<file path="src/rtl/shifter_pkg.sv">
// Shared definitions for the Shifter datapath: FSM encoding and a constant
// clog2 so count widths are derived the same way in every block.
package shifter_pkg;

   typedef enum logic [1:0] {
      ST_IDLE  = 2'd0,
      ST_SHIFT = 2'd1,
      ST_DONE  = 2'd2
   } state_e;

   function automatic int clog2(input int v);
      int r;
      int x;
      r = 0;
      x = v - 1;
      while (x > 0) begin
         r++;
         x = x >> 1;
      end
      return r;
   endfunction

endpackage

</file>
<file path="src/rtl/serial_shifter_if.sv">
// Load handshake between a word source (master) and the serial shifter (slave).
interface serial_shifter_if #(
   parameter int WIDTH = 8,
   parameter int CNT_W = 4
);
   logic             load_valid;
   logic             load_ready;
   logic [WIDTH-1:0] load_data;
   logic [CNT_W-1:0] load_count;

   modport master (output load_valid, load_data, load_count, input load_ready);
   modport slave  (input load_valid, load_data, load_count, output load_ready);
endinterface

</file>
<file path="src/rtl/serial_shifter.sv">
// Parallel-in/serial-out shifter: shifts one bit per shift_en-high edge and
// pulses done for one cycle after the programmed number of bits has left.
module serial_shifter
   import shifter_pkg::*;
#(
   parameter int WIDTH     = 8,
   parameter int CNT_W     = clog2(WIDTH + 1),
   parameter bit MSB_FIRST = 1'b1
) (
   input  logic             clk,
   input  logic             reset,
   serial_shifter_if.slave  ld,
   input  logic             shift_en,
   output logic             sdata,
   output logic             sdata_valid,
   output logic             busy,
   output logic             done,
   output logic [CNT_W-1:0] remaining
);

   state_e           state, state_nxt;
   logic [WIDTH-1:0] shreg;
   logic [WIDTH-1:0] shreg_sh;
   logic [CNT_W-1:0] count_clamped;
   logic             out_bit;

   assign count_clamped = (ld.load_count > CNT_W'(WIDTH)) ? CNT_W'(WIDTH) : ld.load_count;

   always_comb begin
      shreg_sh = '0;
      out_bit  = 1'b0;
      if (MSB_FIRST) begin
         shreg_sh = {shreg[WIDTH-2:0], 1'b0};
         out_bit  = shreg[WIDTH-1];
      end else begin
         shreg_sh = {1'b0, shreg[WIDTH-1:1]};
         out_bit  = shreg[0];
      end
   end

   // state register plus the datapath it qualifies
   always_ff @(posedge clk or posedge reset) begin
      if (reset) begin
         state     <= ST_IDLE;
         shreg     <= '0;
         remaining <= '0;
      end else begin
         state <= state_nxt;
         case (state)
            ST_IDLE: begin
               if (ld.load_valid) begin
                  shreg     <= ld.load_data;
                  remaining <= count_clamped;
               end
            end
            ST_SHIFT: begin
               if (shift_en && (remaining != '0)) begin
                  shreg     <= shreg_sh;
                  remaining <= remaining - 1'b1;
               end
            end
            default: ;
         endcase
      end
   end

   always_comb begin
      state_nxt = state;
      case (state)
         ST_IDLE: begin
            if (ld.load_valid)
               state_nxt = (count_clamped == '0) ? ST_DONE : ST_SHIFT;
         end
         ST_SHIFT: begin
            // remaining==0 is unreachable here; treat it as finished rather than stall
            if (remaining == '0 || (shift_en && remaining == CNT_W'(1)))
               state_nxt = ST_DONE;
         end
         ST_DONE:  state_nxt = ST_IDLE;
         default:  state_nxt = ST_IDLE;
      endcase
   end

   always_comb begin
      ld.load_ready = 1'b0;
      sdata         = 1'b0;
      sdata_valid   = 1'b0;
      busy          = 1'b0;
      done          = 1'b0;
      case (state)
         ST_IDLE:  ld.load_ready = 1'b1;
         ST_SHIFT: begin
            sdata       = out_bit;
            sdata_valid = shift_en;
            busy        = 1'b1;
         end
         ST_DONE: begin
            busy = 1'b1;
            done = 1'b1;
         end
         default: ;
      endcase
   end

endmodule

</file>
<file path="src/flat_wrapper.sv">
// flat-port wrapper written by rule: the top's interface ports become plain ports
module serial_shifter_flat import shifter_pkg::*;
#(
   parameter int WIDTH     = 8,
   parameter int CNT_W     = clog2(WIDTH + 1),
   parameter bit MSB_FIRST = 1'b1
)
  (clk, reset, shift_en, sdata, sdata_valid, busy, done, remaining, ld_load_valid, ld_load_data, ld_load_count, ld_load_ready);
  serial_shifter_if #(.WIDTH(WIDTH), .CNT_W(CNT_W)) ld_i ();
  input  logic clk;
  input  logic reset;
  input  logic shift_en;
  output logic sdata;
  output logic sdata_valid;
  output logic busy;
  output logic done;
  output logic [CNT_W-1:0] remaining;
  input wire logic [$bits(ld_i.load_valid)-1:0] ld_load_valid;
  input wire logic [$bits(ld_i.load_data)-1:0] ld_load_data;
  input wire logic [$bits(ld_i.load_count)-1:0] ld_load_count;
  output wire logic [$bits(ld_i.load_ready)-1:0] ld_load_ready;
  assign ld_i.load_valid = ld_load_valid;
  assign ld_i.load_data = ld_load_data;
  assign ld_i.load_count = ld_load_count;
  assign ld_load_ready = ld_i.load_ready;
  serial_shifter #(.WIDTH(WIDTH), .CNT_W(CNT_W), .MSB_FIRST(MSB_FIRST)) u_core (.clk(clk), .reset(reset), .ld(ld_i), .shift_en(shift_en), .sdata(sdata), .sdata_valid(sdata_valid), .busy(busy), .done(done), .remaining(remaining));
endmodule
</file>
<file path="config.mk">
export PLATFORM = asap7
export DESIGN_NAME = serial_shifter_flat
export DESIGN_NICKNAME = d
export VERILOG_FILES = /design/src/rtl/shifter_pkg.sv /design/src/rtl/serial_shifter_if.sv /design/src/rtl/serial_shifter.sv /design/src/flat_wrapper.sv
export SDC_FILE = /design/constraint.sdc
export NUM_CORES = 1
export LEC_CHECK = 0
export BUFFER_PORTS_ARGS = -buffer_cell BUFx2_ASAP7_75t_R
export CAP_MARGIN = 40
export CORE_MARGIN = 2
export CORE_UTILIZATION = 57
export CORNER = BC
export CTS_CLUSTER_DIAMETER = 20
export DETAILED_ROUTE_END_ITERATION = 8
export PLACE_DENSITY = 0.82
export SYNTH_ARGS = -nofsm -noshare
export SYNTH_HDL_FRONTEND = slang
export SYNTH_SLANG_ARGS = --single-unit
</file>
<file path="constraint.sdc">
# times in ps, capacitances in fF
create_clock -name clk -period 360 [get_ports clk]
set_input_delay 36 -clock clk [delete_from_list [all_inputs] [get_ports clk]]
set_output_delay 36 -clock clk [all_outputs]
set_load 0.5 [all_outputs]
</file>
## Yosys cells after proc, flatten, opt, wreduce, memory -nomap -nowiden

Index checks and enable logic that the tools add are counted.

| storage, ports and cells | value |
|---|---|
| bits of input ports | 16 |
| output and inout bits | 9 |
| register bits after elaboration | 14 |

| cells by class | value |
|---|---|
| reduce and logical (&&, ||, !) cells | 11 |
| equal/unequal tests | 6 |
| multiplexer cells | 16 |
| magnitude comparators | 1 |
| add/subtract/negate cells | 1 |

Operators by type and width:

| operator | number |
|---|---|
| 8-bit two-way mux | 2 |
| 8-bit case mux with 2 select lines | 1 |
| 4-bit two-way mux | 3 |
| 4-bit zero test | 2 |
| 4-bit case mux with 2 select lines | 1 |
| 2-bit two-way mux | 3 |
| 1-bit two-way mux | 5 |
| 4-bit by 1-bit equality test with 1-bit output, second input constant | 1 |
| 4-bit greater-than comparator, second input constant | 1 |
| 2-bit by 1-bit != test with 1-bit output, second input constant | 2 |
| 2-bit case mux with 2 select lines | 1 |
| 4-bit nonzero test | 1 |
| 4-bit by 1-bit subtractor with 4-bit output, second input constant | 1 |
| 3-bit AND reduction | 1 |
| 2-bit by 1-bit equality test with 1-bit output, second input constant | 1 |
| 2-bit equality test, second input constant | 1 |
| 1-bit logical AND | 2 |
| 2-bit zero test | 1 |
| 2-bit != test, second input constant | 1 |
| 2-bit AND reduction | 1 |
| 2-bit nonzero test | 1 |
| 2-bit OR reduction | 1 |
| 1-bit logical OR | 1 |

## Longest topological paths before layout

Gate-level depths: netlist of run 1.

| depth | value |
|---|---|
| depth in word-level cells | 6 |
| depth in mapped cells | 6 |

## Least setup slack after synthesis of run 1

OpenSTA, ideal clock, no wires.

| timing path | value |
|---|---|
| path type | flip-flop to flip-flop |
| start point | register u_core.remaining[0] |
| end point | register u_core.remaining[3] |
| setup slack | 197.1 ps |
| setup time | 15.5 ps |
| arrival time | 147.4 ps |
| data required time | 344.5 ps |
| path buffers | 1 |
| stages on the path, launching flop included | 6 |
| path through | DFFASRHQNx1 > AND4x1 > OA31x2 > BUFx6f > NOR2x2 > AOI22x1 |

| on the way | value |
|---|---|
| word-level cells in the longest chain between the ends | 4 |

RTL lines:

| what | RTL line | source |
|---|---|---|
| start, declared | serial_shifter.sv:18 | `output logic [CNT_W-1:0] remaining` |
| start signal, assigned | serial_shifter.sv:53 | `remaining <= count_clamped;` |
| start signal, assigned | serial_shifter.sv:59 | `remaining <= remaining - 1'b1;` |
| branches (longest 4 deep; another with 4-bit by 1-bit subtractor with 4-bit output) | n/a |  |

Parallel ways; which one is timed is not known. The select of a mux whose other input is x is not followed.
A chain may end at the register's enable or synchronous reset.

## Final worst setup path of run 1

| timing path | value |
|---|---|
| start point | register u_core.state[1] |
| end point | output busy |

| on the way | value |
|---|---|
| word-level cells in the longest chain between the ends | 3 |

RTL lines:

| what | RTL line | source |
|---|---|---|
| start, declared | serial_shifter.sv:21 | `state_e state, state_nxt;` |
| start signal, assigned | serial_shifter.sv:48 | `state <= state_nxt;` |
| 2-bit equality test or 2-bit by 1-bit equality test with 1-bit output (tied branches) | serial_shifter.sv:90 | `case (state)` |
| 2-bit OR reduction (no line) (*) | n/a |  |
| 1-bit two-way mux (*) | serial_shifter.sv:90 |  |
| end, declared | flat_wrapper.sv:15 | `output logic busy;` |

Every way passes the cells marked *; elsewhere a longest branch is shown, timed or not.

==> results of run 1 <==
routing by layer:
metal  global-route usage, %  up-vias  wire length [um]
M1                         -      413                 -
M2                      9.11      537                94
M3                      8.58       78               131
M4                      1.98       20                33
M5                      2.11        0                21
M6                         0        0                 0
M7                         0        -                 0
state kept, by name (all words and copies together) (netlist names):
register and count:
u_core.shreg 8, u_core.remaining 4, u_core.state 2
cell usage in the layout, fill, tap and decap left out:
| cell | count |
|---|---|
| AND2x2 | 5 |
| AND3x1 | 10 |
| AND4x1 | 2 |
| AO21x1 | 9 |
| AO22x2 | 1 |
| AO32x1 | 3 |
| AOI21x1 | 7 |
| AOI22x1 | 2 |
| BUFx2 | 27 |
| DFFASRHQNx1 | 14 |
| INVx1 | 16 |
| INVx2 | 2 |
| NAND2x1 | 4 |
| NOR2x1 | 2 |
| NOR2x2 | 1 |
| NOR3x1 | 1 |
| OA21x2 | 10 |
| OA22x2 | 1 |
| OA31x2 | 1 |
| OA33x2 | 1 |
| OAI21x1 | 1 |
| OR2x2 | 2 |
| OR3x1 | 2 |
| OR4x1 | 1 |
| TIEHIx1 | 14 |
critical path, stage by stage (launching register included):
cell and delay [ps]:
DFFASRHQNx1 72, INVx2 36, AND2x2 26, OR2x2 16
BUFx2 13
path summary, 6_finish.rpt:
kind / from / endpoint / slack, ps / depth (start not counted)
worst max register to register: u_core.state[0] / u_core.remaining[3] / 175 / 4
max in group asynchronous: reset / u_core.remaining[1] / 323 / 2
worst max-delay path: u_core.state[1] / busy / 129 / 4
min in group asynchronous: reset / u_core.shreg[1] / 22 / 2
worst min register to register: u_core.remaining[3] / u_core.remaining[3] / 45 / 1
worst min-delay path: ld_load_data[1] / u_core.shreg[1] / 18 / 3
through the flow:
step,cells,hold slack (ps),utilization [%]
after floorplan,118,39.3,-
after global placement,170,44.4,74.0
after detailed placement,170,45.2,74.0
after CTS,173,17.4,75.0
after global routing,173,17.1,75.0
final,173,17.8,75.0
final cells by class:
cell class / instances / area [um^2]
flip-flops and latches: 14 / 5.31
tie cells: 14 / 0.612
clock buffers: 3 / 0.219
well taps: 34 / 0.991
repair buffers: 24 / 1.75
inverters: 18 / 0.816
multi-input cells: 66 / 6.84
fillers: 123 / 5.53
cells by family after synthesis:
logic type,Yosys count,share of synthesized area [%]
compound gates,36,29.7
simple gates,30,20.6
buf+inv,24,10.4
flops,14,39.0
other cells,1,0.322
power by group through the flow:
stage | Combinational (mW) | Clock (mW) | Sequential, mW
finish | 0.228 | 0.0288 | 0.133
global route | 0.239 | 0.0317 | 0.136
CTS | 0.230 | 0.0297 | 0.133
detailed placement | 0.229 | 0 | 0.135
global placement | 0.227 | 0 | 0.134
floorplan | 0.214 | 0 | 0.123
==> impl_metrics.json, run 1 <==
{
  "status": "completed",
  "synth_async_sr_flop_share_pct": 100,
  "die_height_um": 8.89,
  "p_clk_share_pct": 7.4,
  "coreArea_um2": 22.1,
  "synth_warnings": 1,
  "yosysMostFrequentCell": "INVx1",
  "cts_resized": 0,
  "start_util_pct": 61.7,
  "comb_power_share_pct": 58.4,
  "placed_cell_area_um2": 16.3,
  "synth_area_leaders": "DFFASRHQNx1 39%, OA21x2 7.5%, AND3x1 6.4%",
  "fin_skew_ps": 1.85,
  "power_mw": 0.390,
  "insertedDiodeCount": 0,
  "hold_class": "input port to flop",
  "cp.required_ps": 324,
  "ys_top_cells_by_count": "16 x INVx1, 14 x DFFASRHQNx1, 10 x AND3x1, 10 x OA21x2, 9 x AO21x1",
  "dp_slack_ps": 165,
  "setup_slack_ps": 129,
  "path_class": "flop to output pin",
  "grtUsageTotal_pct": 4.45,
  "swShare_pct": 41.8,
  "ir_drop_mv": 8.78,
  "drtAntennaViolNets": 0,
  "routed_wl_um": 281,
  "fin_crit_ps": 231,
  "hold_violations": 0,
  "p_int_mw": 0.227,
  "cts-root-buf": "BUFx2",
  "numCtsBuffers": 3,
  "clockBufferDepth": 2,
  "cp.arrival_ps": 195,
  "switching_power_mw": 0.163,
  "fin_area_um2": 16.5,
  "std_cell_rows": 17,
  "final-setup-viol-count": 0,
  "hold_buffers": 0,
  "worst_slew_pin_slew_ps": 83.8,
  "p_seq_share_pct": 34.2,
  "area_delta_synth_final_pct": 21.5,
  "post_drt_via_cell_ratio": 6.06,
  "postCtsSetupRepairBufs": 0,
  "drv_cap": 0,
  "ys_seq_area_share_pct": 39.0,
  "grt_pass1_vias": 1004,
  "syn_avg_cell_area_um2": 0.130,
  "clk_pin_slew_ps": 18,
  "synth_area_leader_cell": "DFFASRHQNx1",
  "relSlewSlack_pct": 73.8,
  "setup.worst_path.end_class": "output pin",
  "fin_setup_tns_ps": 0,
  "dieArea_um2": 78.9,
  "period_share_pct": 64.1,
  "gp_congestion": 0.514,
  "gr-total-overflow": 0,
  "cellLeakagePower_nw": 7.77,
  "remaining_drc_errors": 0,
  "wl_per_cell_um": 1.62,
  "cts_tree": "done",
  "vias": 1048,
  "hpwl_um": 227,
  "critical_path.max_fanout": 14,
  "cts.sinks": 14,
  "drv_slew": 0,
  "firstDrtPassIters": 3,
  "insertion_delay_ps": 30,
  "die_w_um": 8.89,
  "io_pins": 25,
  "ys_types": 27,
  "htree_levels": 1,
  "nets": 157,
  "ys_ff_latch": 14,
  "drt_first_iter_violations": 23,
  "rsz0062_at_grt": "false",
  "cp-start-kind": "flop",
  "synth_cells": 105,
  "synth_ff_type": "DFFASRHQNx1",
  "p_per_area_nw_per_um2": 23600,
  "grt_max_degree": 15,
  "grt_pass1_wl_um": 459,
  "synth_area_um2": 13.6,
  "synth_top_area_share_pct": 39.0,
  "portBuffers": 24,
  "clock.fmax_mhz": 4330,
  "drive_gt1_share_pct": 36.7
}
Note: power is estimated with default switching activity, not from simulation.
==> inputs of run 2 (changes only) <==
--- a/config.mk
+++ b/config.mk
@@ -7,12 +7,13 @@
 export LEC_CHECK = 0
 export BUFFER_PORTS_ARGS = -buffer_cell BUFx2_ASAP7_75t_R
 export CAP_MARGIN = 40
+export CORE_ASPECT_RATIO = 1.75
 export CORE_MARGIN = 2
-export CORE_UTILIZATION = 57
+export CORE_UTILIZATION = 48
 export CORNER = BC
 export CTS_CLUSTER_DIAMETER = 20
 export DETAILED_ROUTE_END_ITERATION = 8
-export PLACE_DENSITY = 0.82
+export PLACE_DENSITY = 0.73
 export SYNTH_ARGS = -nofsm -noshare
 export SYNTH_HDL_FRONTEND = slang
 export SYNTH_SLANG_ARGS = --single-unit
==> constraint.sdc (replaced) <==
# times in ps, capacitances in fF
create_clock -name clk -period 200 [get_ports clk]
set_input_delay 20 -clock clk [delete_from_list [all_inputs] [get_ports clk]]
set_output_delay 20 -clock clk [all_outputs]
set_load 0.5 [all_outputs]
==> run 2 against run 1 <==
Wire length rose by 12%. Combinational power rose by 97%. Setup slack got worse by 120 ps. First-iteration DRC count rose by 35%. Cell area rose by 6.8%. Register-to-register slack got worse by 150 ps. Clock skew rose by 0.24 ps. Die area rose by 12%.
==> impl_metrics.json, run 2 (synthesis gave the netlist of run 1 again) <==
{
  "fill_cells": 162,
  "die_w_um": 8.02,
  "cp-start-kind": "flop",
  "final-setup-viol-count": 0,
  "fin_crit_ps": 191,
  "status": "completed",
  "numCtsBuffers": 3,
  "drive_gt1_share_pct": 40.0,
  "wl_per_cell_um": 1.62,
  "vias": 1066,
  "grtUsageTotal_pct": 4.43,
  "clk_pin_slew_ps": 19,
  "dp_slack_ps": 25.0,
  "top_regs": "u_core.shreg x8, u_core.remaining x4, u_core.state x2",
  "drv_cap": 0,
  "insertedDiodeCount": 0,
  "remaining_drc_errors": 0,
  "grt_pass1_wl_um": 513,
  "fin_setup_tns_ps": 0,
  "drtAntennaViolNets": 0,
  "cts.sinks": 14,
  "routed_wl_um": 316,
  "drv_slew": 0,
  "firstDrtPassIters": 2,
  "ir_drop_mv": 8.00,
  "grt_max_degree": 15,
  "period_share_pct": 95.7,
  "largest_register": "u_core.shreg",
  "dieArea_um2": 88.6,
  "hpwl_um": 254,
  "gp_congestion": 0.492,
  "multi_input_area_um2": 6.90,
  "cp.required_ps": 180,
  "portBuffers": 24,
  "path_class": "flop to output pin",
  "setup_slack_ps": 8.67,
  "grt_pass1_vias": 1016,
  "worst_slew_pin_slew_ps": 89.3,
  "clockBufferDepth": 2,
  "area_delta_synth_final_pct": 29.8,
  "cellLeakagePower_nw": 8.36,
  "rsz0062_at_grt": "false",
  "htree_levels": 1,
  "final_common_cell": "BUFx2",
  "clock.fmax_mhz": 5230,
  "insertion_delay_ps": 32,
  "hold_violations": 0,
  "gr-total-overflow": 0,
  "hold_class": "input port to async pin",
  "largest_reg_flops": 8,
  "io_pins": 25,
  "mostFrequentLayoutCells": "28 x BUFx2, 16 x INVx1, 14 x DFFASRHQNx1, 14 x TIEHIx1",
  "critPathLaunch": "u_core.state[1]",
  "post_drt_via_cell_ratio": 5.47,
  "cts_tree": "done",
  "cts-root-buf": "BUFx2",
  "critical_path.max_fanout": 14,
  "relSlewSlack_pct": 72.1,
  "nets": 162,
  "cp.arrival_ps": 171,
  "drt_first_iter_violations": 31,
  "p_per_area_nw_per_um2": 42900,
  "std_cell_rows": 25,
  "die_height_um": 11.0,
  "regArea_um2": 5.31,
  "reg2reg_from": "u_core.state[0]",
  "coreArea_um2": 26.6,
  "start_util_pct": 51.1,
  "fin_skew_ps": 2.10,
  "setup.worst_path.end_class": "output pin"
}
-- run 2: final timing paths --
check,end,slack (ps),depth (start not counted)
setup / recovery,busy,9,4
hold reg to reg,u_core.remaining[3],46,1
min in group clk,u_core.shreg[0],9,3
setup reg to reg,u_core.remaining[2],21,4
hold / removal,u_core.shreg[7],4,2
max in group asynchronous,u_core.remaining[3],178,2
-- run 2: through the flow --
| step | util, % | total power, mW | cell area [um^2] | instances | hold WS [ps] |
|---|---|---|---|---|---|
| 2_1_floorplan | - | 0.607 | 14.2 | 118 | 23.3 |
| 3_3_place_gp | 64.1 | 0.671 | 17.0 | 189 | 37.9 |
| 3_5_place_dp | 64.1 | 0.676 | 17.0 | 189 | 38.3 |
| 4_1_cts | 65.8 | 0.756 | 17.5 | 193 | 1.55 |
| 5_1_grt | 66.4 | 0.791 | 17.7 | 195 | 5.04 |
| 6_report | 66.4 | 0.758 | 17.7 | 195 | 4.37 |
-- run 2: cell type report --
type,instances,share of cell area (%)
clock buffer,4,2.23
tie,14,3.47
inverter,18,4.62
multi-input combinational,66,39.1
tap,50,8.26
timing repair buffer,29,12.3
sequential,14,30.1
-- run 2: layer usage --
layer / part of all wire, % / wire [um] / track usage, % / up-vias
M1: - / - / - / 424
M2: 35 / 110 / 8.74 / 567
M3: 51 / 162 / 8.88 / 60
M4: 8.2 / 26 / 1.85 / 15
M5: 5.1 / 16 / 2.09 / 0
M6: 0 / 0 / 0 / 0
M7: 0 / 0 / 0 / -
-- run 2: timing repair --
item                                    4_1_cts  5_1_grt
endpoints found under the hold margin         0        1
resized for setup                             1        0
hold buffers                                  0        1
endpoints found under the setup margin        1        1
setup buffers                                 0        1
-- run 2: where the power goes --
| part | total [mW] | internal, mW | switching (mW) |
|---|---|---|---|
| clock | 0.0785 | 0.0426 | 0.0359 |
| combinational | 0.450 | 0.223 | 0.227 |
| sequential | 0.229 | 0.183 | 0.0463 |
| total | 0.758 | 0.448 | 0.310 |
-- run 2: critical path, stage by stage (launching register included) --
cell	delay, ps
DFFASRHQNx1	56
INVx2	28
AND2x2	25
OR2x2	16
BUFx2	13
==> inputs of run 3 (changes only) <==
--- a/config.mk
+++ b/config.mk
@@ -11,6 +11,7 @@
 export CORE_MARGIN = 2
 export CORE_UTILIZATION = 48
 export CORNER = BC
+export CTS_BUF_LIST = BUFx16f_ASAP7_75t_R
 export CTS_CLUSTER_DIAMETER = 20
 export DETAILED_ROUTE_END_ITERATION = 8
 export PLACE_DENSITY = 0.73
==> run 3 against run 2 <==
Non-clock buffer count fell by 2. Clock skew shrank 0.87 ps. Die area unchanged. Sequential share of layout area is 0.77 points lower. Critical path depth is the same. Power increased by 14%. Via count about the same. Wire length unchanged. Largest power group unchanged.
==> impl_metrics.json, run 3 (synthesis gave the netlist of run 1 again) <==
{
  "multi_input_area_um2": 6.90,
  "grt_pass1_vias": 1013,
  "relSlewSlack_pct": 71.8,
  "postCtsSetupRepairBufs": 0,
  "setup.worst_path.end_class": "output pin",
  "cp-start-kind": "flop",
  "drive_gt1_share_pct": 39.2,
  "gr-total-overflow": 0,
  "hold_class": "input port to flop",
  "worst_slew_pin_slew_ps": 90.1,
  "largest_register": "u_core.shreg",
  "ir_drop_mv": 11.2,
  "cts-root-buf": "BUFx16f",
  "hold_buffers": 0,
  "clk_pin_slew_ps": 7,
  "numCtsBuffers": 3,
  "portBuffers": 24,
  "m3WireLength_um": 162,
  "fin_skew_ps": 1.22,
  "cts.sinks": 14,
  "crit_path_cell_trace": "INVx2 > AND2x2 > OR2x2 > BUFx2",
  "wl_per_cell_um": 1.64,
  "largest_reg_flops": 8,
  "htree_levels": 1,
  "clock.fmax_mhz": 5280,
  "grt_pass1_wl_um": 515,
  "cp_top_family": "flip-flops",
  "drv_cap": 0,
  "io_pins": 25,
  "fill_cells": 153,
  "hpwl_um": 254,
  "coreArea_um2": 26.6,
  "start_util_pct": 51.1,
  "cp.arrival_ps": 170,
  "drt_first_iter_violations": 43,
  "critPathBufInv": 2,
  "dr_wl_m4_um": 25,
  "worst_path_max_delay_cell": "DFFASRHQNx1",
  "nets": 160,
  "regArea_um2": 5.31,
  "cts_tree": "done",
  "grtUsageTotal_pct": 4.45,
  "drv_slew": 0,
  "grt_max_degree": 15,
  "insertion_delay_ps": 28,
  "routed_wl_um": 316,
  "p_per_area_nw_per_um2": 47600,
  "m2_length_um": 113,
  "top_regs": "u_core.shreg x8, u_core.remaining x4, u_core.state x2",
  "period_share_pct": 94.8,
  "critPathMaxStageDelay_ps": 57,
  "area_delta_synth_final_pct": 33.2,
  "die_w_um": 8.02,
  "remaining_drc_errors": 0,
  "rsz0062_at_grt": "false",
  "final_common_cell": "BUFx2",
  "firstDrtPassIters": 2,
  "drtAntennaViolNets": 0,
  "mostFrequentLayoutCells": "24 x BUFx2, 16 x INVx1, 14 x DFFASRHQNx1, 14 x TIEHIx1",
  "hold_violations": 0,
  "cp.required_ps": 180,
  "fin_crit_ps": 190,
  "post_drt_via_cell_ratio": 5.53,
  "die_height_um": 11.0,
  "std_cell_rows": 25,
  "placed_cell_area_um2": 17.0,
  "fin_setup_tns_ps": 0,
  "clockBufferDepth": 2,
  "final-setup-viol-count": 0,
  "gp_congestion": 0.492,
  "insertedDiodeCount": 0,
  "path_class": "flop to output pin",
  "critical_path.max_fanout": 14,
  "fin_area_um2": 18.1,
  "cellLeakagePower_nw": 8.95,
  "dieArea_um2": 88.6,
  "status": "completed",
  "vias": 1067
}
[run 3: changes by cell type in the layout (fill, tap and decap cells not counted)]
cell     change
BUFx3        -1
BUFx8        -1
INVx2        +1
BUFx16f      +3
BUFx2        -4
[run 3: tightest hold or removal path, delay by kind of cell]
family / cells / cell delay (ps)
buffers and inverters: 1 / 11
AOI/OAI and AO/OA: 2 / 16
[run 3: through the flow]
stage	std cells	util (%)	power (mW)	hold slack (ps)	setup WS [ps]
after floorplan	118	-	0.607	23.3	37.1
after global placement	189	64.1	0.671	37.9	28.8
after detailed placement	189	64.1	0.676	38.3	25.0
after CTS	193	67.9	0.864	8.60	5.24
after global routing	193	68.1	0.897	8.52	5.35
final	193	68.1	0.863	8.67	10.5
[run 3: worst paths after layout]
| path | start | end | slack [ps] | cells past startpoint |
|---|---|---|---|---|
| min in group asynchronous | reset | u_core.shreg[7] | 12 | 2 |
| hold / removal | ld_load_data[1] | u_core.shreg[1] | 9 | 3 |
| hold reg to reg | u_core.remaining[3] | u_core.remaining[3] | 46 | 1 |
| setup reg to reg | u_core.state[0] | u_core.remaining[3] | 21 | 4 |
| setup / recovery | u_core.state[1] | busy | 10 | 4 |
| max in group asynchronous | reset | u_core.remaining[3] | 172 | 2 |
[run 3: timing repair]
action / 4_1_cts / 5_1_grt
setup endpoints to repair: 0 / 1
resized for setup: 0 / 1
hold endpoints to repair: 0 / 0
[run 3: area by class of cell]
class | instances | share of cell area [%]
tap | 50 | 8.05
tie | 14 | 3.38
timing repair buffer | 27 | 11.1
sequential | 14 | 29.3
clock inverter | 1 | 0.322
clock buffer | 3 | 5.31
multi-input combinational | 66 | 38.1
inverter | 18 | 4.51
[run 3: routing by layer]
metal	GRT usage (%)	vias up	share of wire (%)
M1	-	420	-
M2	8.63	583	36
M6	0	0	0
M5	2.00	0	5.1
M7	0	-	0
M4	1.89	15	7.9
M3	9.09	49	51
[run 3: report_power, final]
part	switching [mW]	leakage [nW]	internal [mW]
Combinational	0.226	6.26	0.219
Sequential	0.0478	1.68	0.184
Clock	0.0477	1.01	0.138
